$ cat config.mk
export PLATFORM = ihp-sg13g2
export DESIGN_NAME = serial_subtractor
export DESIGN_NICKNAME = d
export VERILOG_FILES = /design/src/rtl/serial_subtractor_pkg.sv /design/src/rtl/serial_subtractor_full_subtractor.sv /design/src/rtl/serial_subtractor.sv
export SDC_FILE = /design/constraint.sdc
export NUM_CORES = 1
export LEC_CHECK = 0
export BUFFER_PORTS_ARGS = -buffer_cell sg13g2_buf_2
export CAP_MARGIN = 20
export CORE_ASPECT_RATIO = 0.7
export CORE_MARGIN = 18
export CORE_UTILIZATION = 40
export CTS_BUF_LIST = sg13g2_buf_16
export DETAILED_ROUTE_END_ITERATION = 8
export SETUP_SLACK_MARGIN = 0.4
export SKIP_CTS_REPAIR_TIMING = 1
export SLEW_MARGIN = 20
export SYNTH_ARGS = -nofsm -noshare
export SYNTH_HDL_FRONTEND = slang
export SYNTH_SLANG_ARGS = --single-unit
$ cat constraint.sdc
create_clock -name clk -period 1.8 [get_ports clk]
set_input_delay 0.09 -clock clk [delete_from_list [all_inputs] [get_ports clk]]
set_output_delay 0.09 -clock clk [all_outputs]
set_load 0.03 [all_outputs]
$ cat src/rtl/serial_subtractor_pkg.sv
// Shared constants for the bit-serial subtractor: FSM state encoding.
// Encoding 2'd3 is unused and treated as IDLE by every decoder.
package serial_subtractor_pkg;
   typedef logic [1:0] state_t;
   localparam state_t ST_IDLE = 2'd0;
   localparam state_t ST_BUSY = 2'd1;
   localparam state_t ST_DONE = 2'd2;
endpackage

$ cat src/rtl/serial_subtractor_full_subtractor.sv
// Single-bit full subtractor: d = a - b - bin, with borrow out.
module full_subtractor (
   input  logic a,
   input  logic b,
   input  logic bin,
   output logic d,
   output logic bout
);
   assign d    = a ^ b ^ bin;
   assign bout = (~a & b) | (~(a ^ b) & bin);
endmodule

$ cat src/rtl/serial_subtractor.sv
// Bit-serial two's-complement subtractor: one bit per clock, LSB first,
// with valid/ready on both the operand and the result side.
module serial_subtractor
   import serial_subtractor_pkg::*;
#(
   parameter int WIDTH = 16
) (
   input  logic             clk,
   input  logic             reset,
   input  logic             in_valid,
   output logic             in_ready,
   input  logic [WIDTH-1:0] a,
   input  logic [WIDTH-1:0] b,
   output logic             out_valid,
   input  logic             out_ready,
   output logic [WIDTH-1:0] diff,
   output logic             borrow,
   output logic             overflow
);
   localparam int CW = (WIDTH > 1) ? $clog2(WIDTH) : 1;

   state_t           state, nstate;
   logic [WIDTH-1:0] sa, sb, res;
   logic [CW-1:0]    cnt;
   logic             bf, asg, bsg;
   logic             accept, busy, last, dbit, bout;

   full_subtractor u_fs (
      .a    (sa[0]),
      .b    (sb[0]),
      .bin  (bf),
      .d    (dbit),
      .bout (bout)
   );

   assign busy   = (state == ST_BUSY);
   assign last   = (cnt == CW'(WIDTH - 1));
   assign accept = in_valid & in_ready;

   always_ff @(posedge clk or posedge reset) begin
      if (reset) state <= ST_IDLE;
      else       state <= nstate;
   end

   always_comb begin
      nstate = state;
      case (state)
         ST_BUSY: if (last)      nstate = ST_DONE;
         ST_DONE: if (out_ready) nstate = ST_IDLE;
         default: nstate = in_valid ? ST_BUSY : ST_IDLE;
      endcase
   end

   always_comb begin
      in_ready  = 1'b0;
      out_valid = 1'b0;
      case (state)
         ST_BUSY: ;
         ST_DONE: out_valid = 1'b1;
         default: in_ready  = 1'b1;
      endcase
   end

   // Difference bits enter at the MSB so the result lands LSB-aligned after WIDTH steps.
   always_ff @(posedge clk or posedge reset) begin
      if (reset) begin
         sa  <= '0;
         sb  <= '0;
         res <= '0;
         cnt <= '0;
         bf  <= 1'b0;
         asg <= 1'b0;
         bsg <= 1'b0;
      end else if (accept) begin
         sa  <= a;
         sb  <= b;
         cnt <= '0;
         bf  <= 1'b0;
         asg <= a[WIDTH-1];
         bsg <= b[WIDTH-1];
      end else if (busy) begin
         sa  <= sa >> 1;
         sb  <= sb >> 1;
         res <= {dbit, res[WIDTH-1:1]};
         bf  <= bout;
         cnt <= last ? '0 : cnt + CW'(1);
      end
   end

   assign diff     = res;
   assign borrow   = bf;
   assign overflow = (asg ^ bsg) & (res[WIDTH-1] ^ asg);
endmodule

==> results_dict.tcl, run 1 <==
set metrics [dict create \
    cap_violations 0 \
    fin_crit_ns 1.30 \
    yosysSeqAreaShare_pct 53.1 \
    status "finished with violations" \
    track_usage_pct 6.00 \
    hp-class "primary input to register" \
    drive_gt1_share_pct 19.9 \
    rsz0062_at_grt "no" \
    cts_tree "built" \
    vias_per_cell 5.89 \
    r2r-start "state[0]$_DFFE_PP0P_" \
    hold_violations 0 \
    fin_area_um2 6540 \
    dp_hpwl_um 7280 \
    violations "fanout limit" \
    grt_pass1_vias 2559 \
    clk_path_buf_depth 2 \
    grt_max_degree 17 \
    vias 2303 \
    grt_pass1_wl_um 15600 \
    gp_congestion 0.507 \
    cts_made_buffers 17 \
    detail-route-antenna-nets 0 \
    wire_per_inst_um 24.6 \
    ios 56 \
    cp.arrival_ns 1.35 \
    drv_slew 0 \
    power_uw 5820 \
    fin_ws_ns 0.497 \
    root_buffer "buf_16" \
    drc 0 \
    dr_wl_metal3_um 4650 \
    ff2ff_path_depth 6 \
    die_area_um2 22800 \
    clk_latency_ns 0.21 \
    rrSetupSlack_ns 0.50 \
    drt_pass1_iterations 4 \
    endpoint "sb[1]$_DFFE_PP0P_" \
    worstSetupPathType "register to register" \
    cts_max_level 4 \
    nets 422 \
    fanout_violations 1 \
    p_per_area_nw_per_um2 890 \
    die_h_um 132 \
    crit_required_ns 1.84 \
    synth_area_um2 5260 \
    setup-violations-final 0 \
    fin_tns_setup_ns 0 \
    area_growth_pct 24.4 \
    irDropWorstVdd_mv 12.9 \
    wirelength_um 9610 \
    rows 25 \
    die_w_um 173 \
    finish.utilization_pct 50.8 \
    fmax_mhz 767 \
    min_period_over_period_pct 72.4 \
    place_area_um2 5730 \
    grt_antenna_before_repair 0 \
    fillers 721 \
    ys_ff_latch 57 \
    clock_sinks 57 \
    end_kind "register" \
    relSlewSlack_pct 89.1 \
    io_buffer_count 55 \
    grt.overflow.total 0 \
    wl_metal4_um 118 \
    crit_path_start_kind "register" \
    ys_types 26 \
    syn-num-nets 335 \
    worstSetupStartpoint "state[0]$_DFFE_PP0P_" \
    antenna_cells 0 \
    clk_pin_slew_ns 0.02 \
    reg2reg_to "sb[1]$_DFFE_PP0P_" \
    drt_iter0_markers 131 \
    drt-metal2-wl_um 4840 \
    syn_avg_cell_area_um2 17.6 \
    taps 0 \
    coreArea_um2 12900 \
    initial_utilization_pct 40.8 \
    power.leakage_uw 0.446 \
    worst_pin_slew_ns 0.272 \
    place_ws_ns 0.520 \
    path_max_fanout 8 \
    netlist_instances 299 \
    skew_ns 0.00610 \
    yosys_warnings 1 \
]
==> cell usage in the layout (no fill, tap or decap), drive strengths merged, types with 4 or more instances in the layout <==
master,count
mux2,17
nand2b,34
dfrbpq,57
a221oi,31
buf,110
nand2,4
a21oi,34
nor2,37
inv,41
o21ai,6
==> power breakdown <==
group / switching (µW) / internal [µW]
clock network: 487 / 1370
registers: 228 / 2510
logic: 658 / 564
==> cell type report <==
type	count	area, µm²	area share (%)
inverters	34	191	2.91
multi-input cells	183	1970	30.1
clock buffers	17	771	11.8
repair buffers	93	778	11.9
clock inverters	7	38.1	0.583
flip-flops and latches	57	2790	42.7
==> how the worst min path moves through the flow <==
stage	from	to	slack, ns	cells after the start
after floorplan	a[15]	sa[15]$_DFFE_PP0P_	0.20	2
after global placement	a[15]	sa[15]$_DFFE_PP0P_	0.28	3
after detailed placement	a[15]	sa[15]$_DFFE_PP0P_	0.29	3
after CTS	a[15]	sa[15]$_DFFE_PP0P_	0.06	3
after global routing	a[15]	sa[15]$_DFFE_PP0P_	0.07	3
final	a[15]	sa[15]$_DFFE_PP0P_	0.07	3
==> flip-flops by register name, summed over array words and instances, names as in the netlist <==
register / count
cnt: 4
borrow: 1
asg: 1
sb: 16
state: 2
sa: 16
bsg: 1
diff: 16
==> metrics by stage <==
stage | hold slack [ns] | cells
after floorplan | 0.196 | 299
after global placement | 0.280 | 367
after detailed placement | 0.287 | 367
after CTS | 0.0603 | 391
after global routing | 0.0735 | 391
final | 0.0742 | 391
==> logic make-up after synthesis <==
logic type | share of synthesized area (%)
AOI/OAI and AO/OA | 15.7
xor gates and xnor gates | 1.10
buffers and inverters | 9.45
DFF | 53.1
muxes | 5.87
and+or+nand+nor | 14.8
==> routing by layer <==
metal	GRT usage, %	part of all wire, %
Metal2	14.0	50
Metal3	10.4	48
Metal4	0	1.2
Metal5	0	0
==> worst max-delay path, cell delays in order (launching register included) <==
cell	delay, ns
dfrbpq_1	0.20
buf_1	0.17
nand2_1	0.10
a21o_1	0.15
buf_1	0.13
buf_1	0.17
a221oi_1	0.22
==> synth_stat cells, drive strengths merged <==
master	number	area share, %
nand2	4	0.55
or2	3	0.52
buf	25	5.8
and4	1	0.28
nor3	1	0.31
xnor2	3	0.83
a221oi	31	8.6
nor2	37	5.1
and2	2	0.35
nand3b	3	0.72
nor4	1	0.21
mux2	17	5.9
a21oi	34	5.9
nand2b	34	6.0
a21o	1	0.24
o21ai	6	1.0
inv	34	3.6
nand3	3	0.52
dfrbpq	57	53
xor2	1	0.28
nor2b	1	0.24
(Power assumes the default switching activity.)
==> run 2: changes to the inputs <==
==> constraint.sdc (replaced) <==
create_clock -name clk -period 1.1 [get_ports clk]
set_input_delay 0.055 -clock clk [delete_from_list [all_inputs] [get_ports clk]]
set_output_delay 0.055 -clock clk [all_outputs]
set_load 0.03 [all_outputs]
==> run 2 against run 1 <==
  * The flow still finishes with violations (fanout limit)
  * Flip-flop and latch count unchanged
  * Core utilization increased by 4.1 points
  * Hold slack got worse by 0.032 ns
  * Critical endpoint is now diff[11]$_DFFE_PP0P_
  * Largest power group unchanged
==> results_dict.tcl, run 2 (synthesized netlist as in run 1, its figures left out) <==
set metrics [dict create \
    status "finished with violations" \
    violations "fanout limit" \
    root_buffer "buf_16" \
    drive_gt1_share_pct 26.7 \
    clk_pin_slew_ns 0.02 \
    final_cell_mix "buf_2, dfrbpq_1, inv_1" \
    taps 0 \
    track_usage_pct 5.93 \
    p_per_area_nw_per_um2 1390 \
    finish.utilization_pct 54.9 \
    power.leakage_uw 0.421 \
    clock_power_share_pct 31.2 \
    switching_share_pct 23.6 \
    p_int_uw 7510 \
    area_growth_pct 34.5 \
    die_area_um2 22800 \
    cp.arrival_ns 1.06 \
    vias 2427 \
    end_kind "register" \
    die_w_um 173 \
    rrSetupSlack_ns 0.12 \
    clock_sinks 57 \
    die_h_um 132 \
    fin_crit_ns 0.978 \
    detail-route-antenna-nets 0 \
    cts_max_level 4 \
    place_ws_ns 0.0669 \
    stdcell_count 427 \
    wire_per_inst_um 23.6 \
    grt.overflow.total 0 \
    hold_violations 0 \
    dpl.cell_count 373 \
    cts_tree "built" \
    drt_pass1_iterations 4 \
    whs_ns 0.0418 \
    clk_latency_ns 0.21 \
    io_buffer_count 55 \
    fin_tns_setup_ns 0 \
    rows 25 \
    min_period_over_period_pct 88.9 \
    holdPathEnd "sa[15]$_DFFE_PP0P_" \
    coreArea_um2 12900 \
    worst_pin_slew_ns 0.224 \
    fanout_violations 1 \
    hp-class "primary input to register" \
    grt_pass1_vias 2504 \
    ios 56 \
    min-delay-start "a[15]" \
    drt_iter0_markers 146 \
    reg2reg_to "diff[11]$_DFFE_PP0P_" \
    fmax_mhz 1020 \
    wirelength_um 10100 \
    crit_required_ns 1.18 \
    whs_path_depth 3 \
    drc 0 \
    drv_slew 0 \
    fin_ws_ns 0.122 \
    rsz0062_at_grt "yes" \
    grt_max_degree 17 \
    relSlewSlack_pct 91.1 \
    grt_antenna_before_repair 0 \
    r2r-start "state[0]$_DFFE_PP0P_" \
    power_frac_seq_pct 45.6 \
    setup-violations-final 0 \
    antenna_cells 0 \
    skew_ns 0.00670 \
    vias_per_cell 5.68 \
    nets 450 \
    worstSetupPathType "register to register" \
    clk_path_buf_depth 2 \
    gp_congestion 0.503 \
    initial_utilization_pct 40.8 \
    path_max_fanout 8 \
    irDropWorstVdd_mv 13.6 \
    p_comb_share_pct 23.2 \
    dp_hpwl_um 7330 \
    crit_path_start_kind "register" \
    layout_commonest_cell "buf_2" \
    cts_made_buffers 17 \
    ff2ff_path_depth 5 \
    grt_pass1_wl_um 15400 \
    p_switching_uw 2330 \
    cap_violations 0 \
]
[run 2: cell types whose count changed in the layout (fill, tap and decap cells not counted), sizes merged]
cell	before	now
inv	41	49
buf	110	138
[run 2: final cells by class]
class                           count  area, µm²
Inverter                           34        196
Clock inverter                     15       81.6
Timing Repair Buffer              121       1220
Clock buffer                       17        771
Sequential cell                    57       2800
Fill cell                         702       5810
Multi-Input combinational cell    183       2010
[run 2: worst max-delay path by stage]
stage,to,slack (ns),from,cells past startpoint
after floorplan,bsg$_DFFE_PP0P_,0.21,state[0]$_DFFE_PP0P_,5
after global placement,diff[4]$_DFFE_PP0P_,0.11,state[0]$_DFFE_PP0P_,4
after detailed placement,sb[10]$_DFFE_PP0P_,0.07,state[0]$_DFFE_PP0P_,5
after CTS,in_ready,0.02,state[0]$_DFFE_PP0P_,4
after global routing,diff[11]$_DFFE_PP0P_,0.07,state[0]$_DFFE_PP0P_,5
final,diff[11]$_DFFE_PP0P_,0.12,state[0]$_DFFE_PP0P_,5
[run 2: per-stage QoR]
stage	area, µm²	total power [µW]
finish	7070	9840
global route	7070	10300
CTS	6680	9660
detailed placement	5820	6560
global placement	5820	6510
floorplan	5340	5990
[run 2: routing by layer]
metal	global-route usage [%]	share of wire, %	up-vias	wire (µm)
Metal2	13.9	52	1091	5290
Metal1	-	-	1316	-
Metal3	10.3	47	20	4720
Metal4	0	0.65	0	65
Metal5	0	0	-	0
[run 2: power by group through the flow]
stage / registers, µW / clock network [µW] / logic, µW
after floorplan: 4680 / 0 / 1310
after global placement: 4490 / 0 / 2020
after detailed placement: 4500 / 0 / 2050
after CTS: 4490 / 3110 / 2060
after global routing: 4580 / 3190 / 2510
final: 4490 / 3070 / 2280
[run 2: worst max-delay path, stage by stage (launching register included)]
cell      delay [ns]
dfrbpq_2        0.22
nor2b_2         0.20
buf_2           0.13
buf_8           0.08
buf_1           0.07
mux2_1          0.15
==> run 3: changes to the inputs <==
==> constraint.sdc (replaced) <==
create_clock -name clk -period 1.15 [get_ports clk]
set_input_delay 0.0575 -clock clk [delete_from_list [all_inputs] [get_ports clk]]
set_output_delay 0.0575 -clock clk [all_outputs]
set_load 0.03 [all_outputs]
==> run 3 against run 2 <==
  * The flow still finishes with violations (fanout limit)
  * Final area grew 1.7%
  * Largest cell class unchanged
  * Largest power group unchanged
  * Setup slack improved by 0.11 ns
  * Sequential share of layout area fell by 0.62 points
==> results_dict.tcl, run 3 (synthesized netlist as in run 1, its figures left out) <==
set metrics [dict create \
    irDropWorstVdd_mv 23.5 \
    status "finished with violations" \
    min_period_over_period_pct 80.2 \
    grt_pass1_vias 2559 \
    p_per_area_nw_per_um2 1320 \
    rsz0062_at_grt "yes" \
    cts_max_level 4 \
    clk_path_buf_depth 2 \
    skew_ns 0.00935 \
    crit_path_start_kind "register" \
    cts_made_buffers 17 \
    drive_gt1_share_pct 33.8 \
    fanout_violations 1 \
    die_h_um 132 \
    clk_pin_slew_ns 0.02 \
    layout_commonest_cell "buf_2" \
    grt.overflow.total 0 \
    crit_required_ns 1.23 \
    detail-route-antenna-nets 0 \
    cp.arrival_ns 1.00 \
    drv_slew 0 \
    grt_pass1_wl_um 15800 \
    rows 25 \
    path_max_fanout 7 \
    hold_violations 0 \
    place_area_um2 5840 \
    track_usage_pct 6.14 \
    drt_pass1_iterations 4 \
    place_ws_ns 0.0872 \
    relSlewSlack_pct 90.0 \
    coreArea_um2 12900 \
    wirelength_um 10100 \
    wire_per_inst_um 24.5 \
    initial_utilization_pct 40.8 \
    power_uw 9490 \
    clock_sinks 57 \
    fin_tns_setup_ns 0 \
    worst_pin_slew_ns 0.252 \
    die_w_um 173 \
    cap_violations 0 \
    violations "fanout limit" \
    antenna_cells 0 \
    fin_crit_ns 0.922 \
    worstSetupPathType "register to register" \
    clk_latency_ns 0.21 \
    setup-violations-final 0 \
    ios 56 \
    fmax_mhz 1080 \
    taps 0 \
    dp_hpwl_um 7310 \
    die_area_um2 22800 \
    drc 0 \
    vias 2368 \
    vias_per_cell 5.76 \
    grt_max_degree 17 \
    grt_antenna_before_repair 0 \
    area_growth_pct 36.7 \
    root_buffer "buf_16" \
    power.leakage_uw 0.420 \
    fin_area_um2 7190 \
    fin_ws_ns 0.228 \
    drt_iter0_markers 148 \
    hp-class "primary input to register" \
    nets 442 \
    cts_tree "built" \
    end_kind "register" \
    final_cell_mix "buf_2, dfrbpq_1, inv_1" \
    gp_congestion 0.493 \
    io_buffer_count 55 \
]
==> run 3: cell types whose count changed in the layout (fill, tap and decap cells not counted), sizes merged <==
| cell | previous run | this run |
|---|---|---|
| buf | 138 | 130 |
| inv | 49 | 41 |
==> run 3: power by group <==
group | switching, µW | internal (µW)
registers | 370 | 3930
logic | 1120 | 1160
clock network | 753 | 2140
total | 2250 | 7240
==> run 3: per-layer routing <==
metal | vias to the layer above | GRT usage [%] | routed length (µm) | share of wire, %
Metal1 | 1293 | - | - | -
Metal4 | 0 | 0.161 | 138 | 1.4
Metal5 | - | 0 | 0 | 0
Metal3 | 23 | 10.4 | 4690 | 47
Metal2 | 1052 | 14.5 | 5240 | 52
==> run 3: cell type report <==
type                       instances  area [µm²]
fill                             689        5690
multi-input combinational        183        2130
inverter                          34         196
clock inverter                     7        38.1
timing repair buffer             113        1260
sequential                        57        2800
clock buffer                      17         771
==> run 3: path summary, 6_finish.rpt <==
| check | startpoint | end | depth (start not counted) | slack (ns) |
|---|---|---|---|---|
| max in group asynchronous | reset | sb[7]$_DFFE_PP0P_ | 4 | 0.64 |
| max reg2reg | state[0]$_DFFE_PP0P_ | borrow$_DFFE_PP0P_ | 6 | 0.23 |
| min | a[15] | sa[15]$_DFFE_PP0P_ | 3 | 0.03 |
| max | state[0]$_DFFE_PP0P_ | borrow$_DFFE_PP0P_ | 6 | 0.23 |
| min in group asynchronous | reset | cnt[0]$_DFFE_PP0P_ | 2 | 0.08 |
| min reg2reg | sa[12]$_DFFE_PP0P_ | sa[12]$_DFFE_PP0P_ | 2 | 0.29 |
==> run 3: worst max-delay path: stages (launching register included) <==
cell and delay, ns:
dfrbpq_2 0.22, nor2b_2 0.15, buf_8 0.10, buf_8 0.08, buf_2 0.08, a221oi_1 0.06
o21ai_1 0.10
==> run 3: per-stage QoR <==
| step | std cells | hold WS, ns | util, % |
|---|---|---|---|
| floorplan | 299 | 0.164 | - |
| global placement | 375 | 0.248 | 45.4 |
| detailed placement | 375 | 0.253 | 45.4 |
| CTS | 399 | 0.0273 | 51.6 |
| global route | 411 | 0.0429 | 55.8 |
| finish | 411 | 0.0340 | 55.8 |
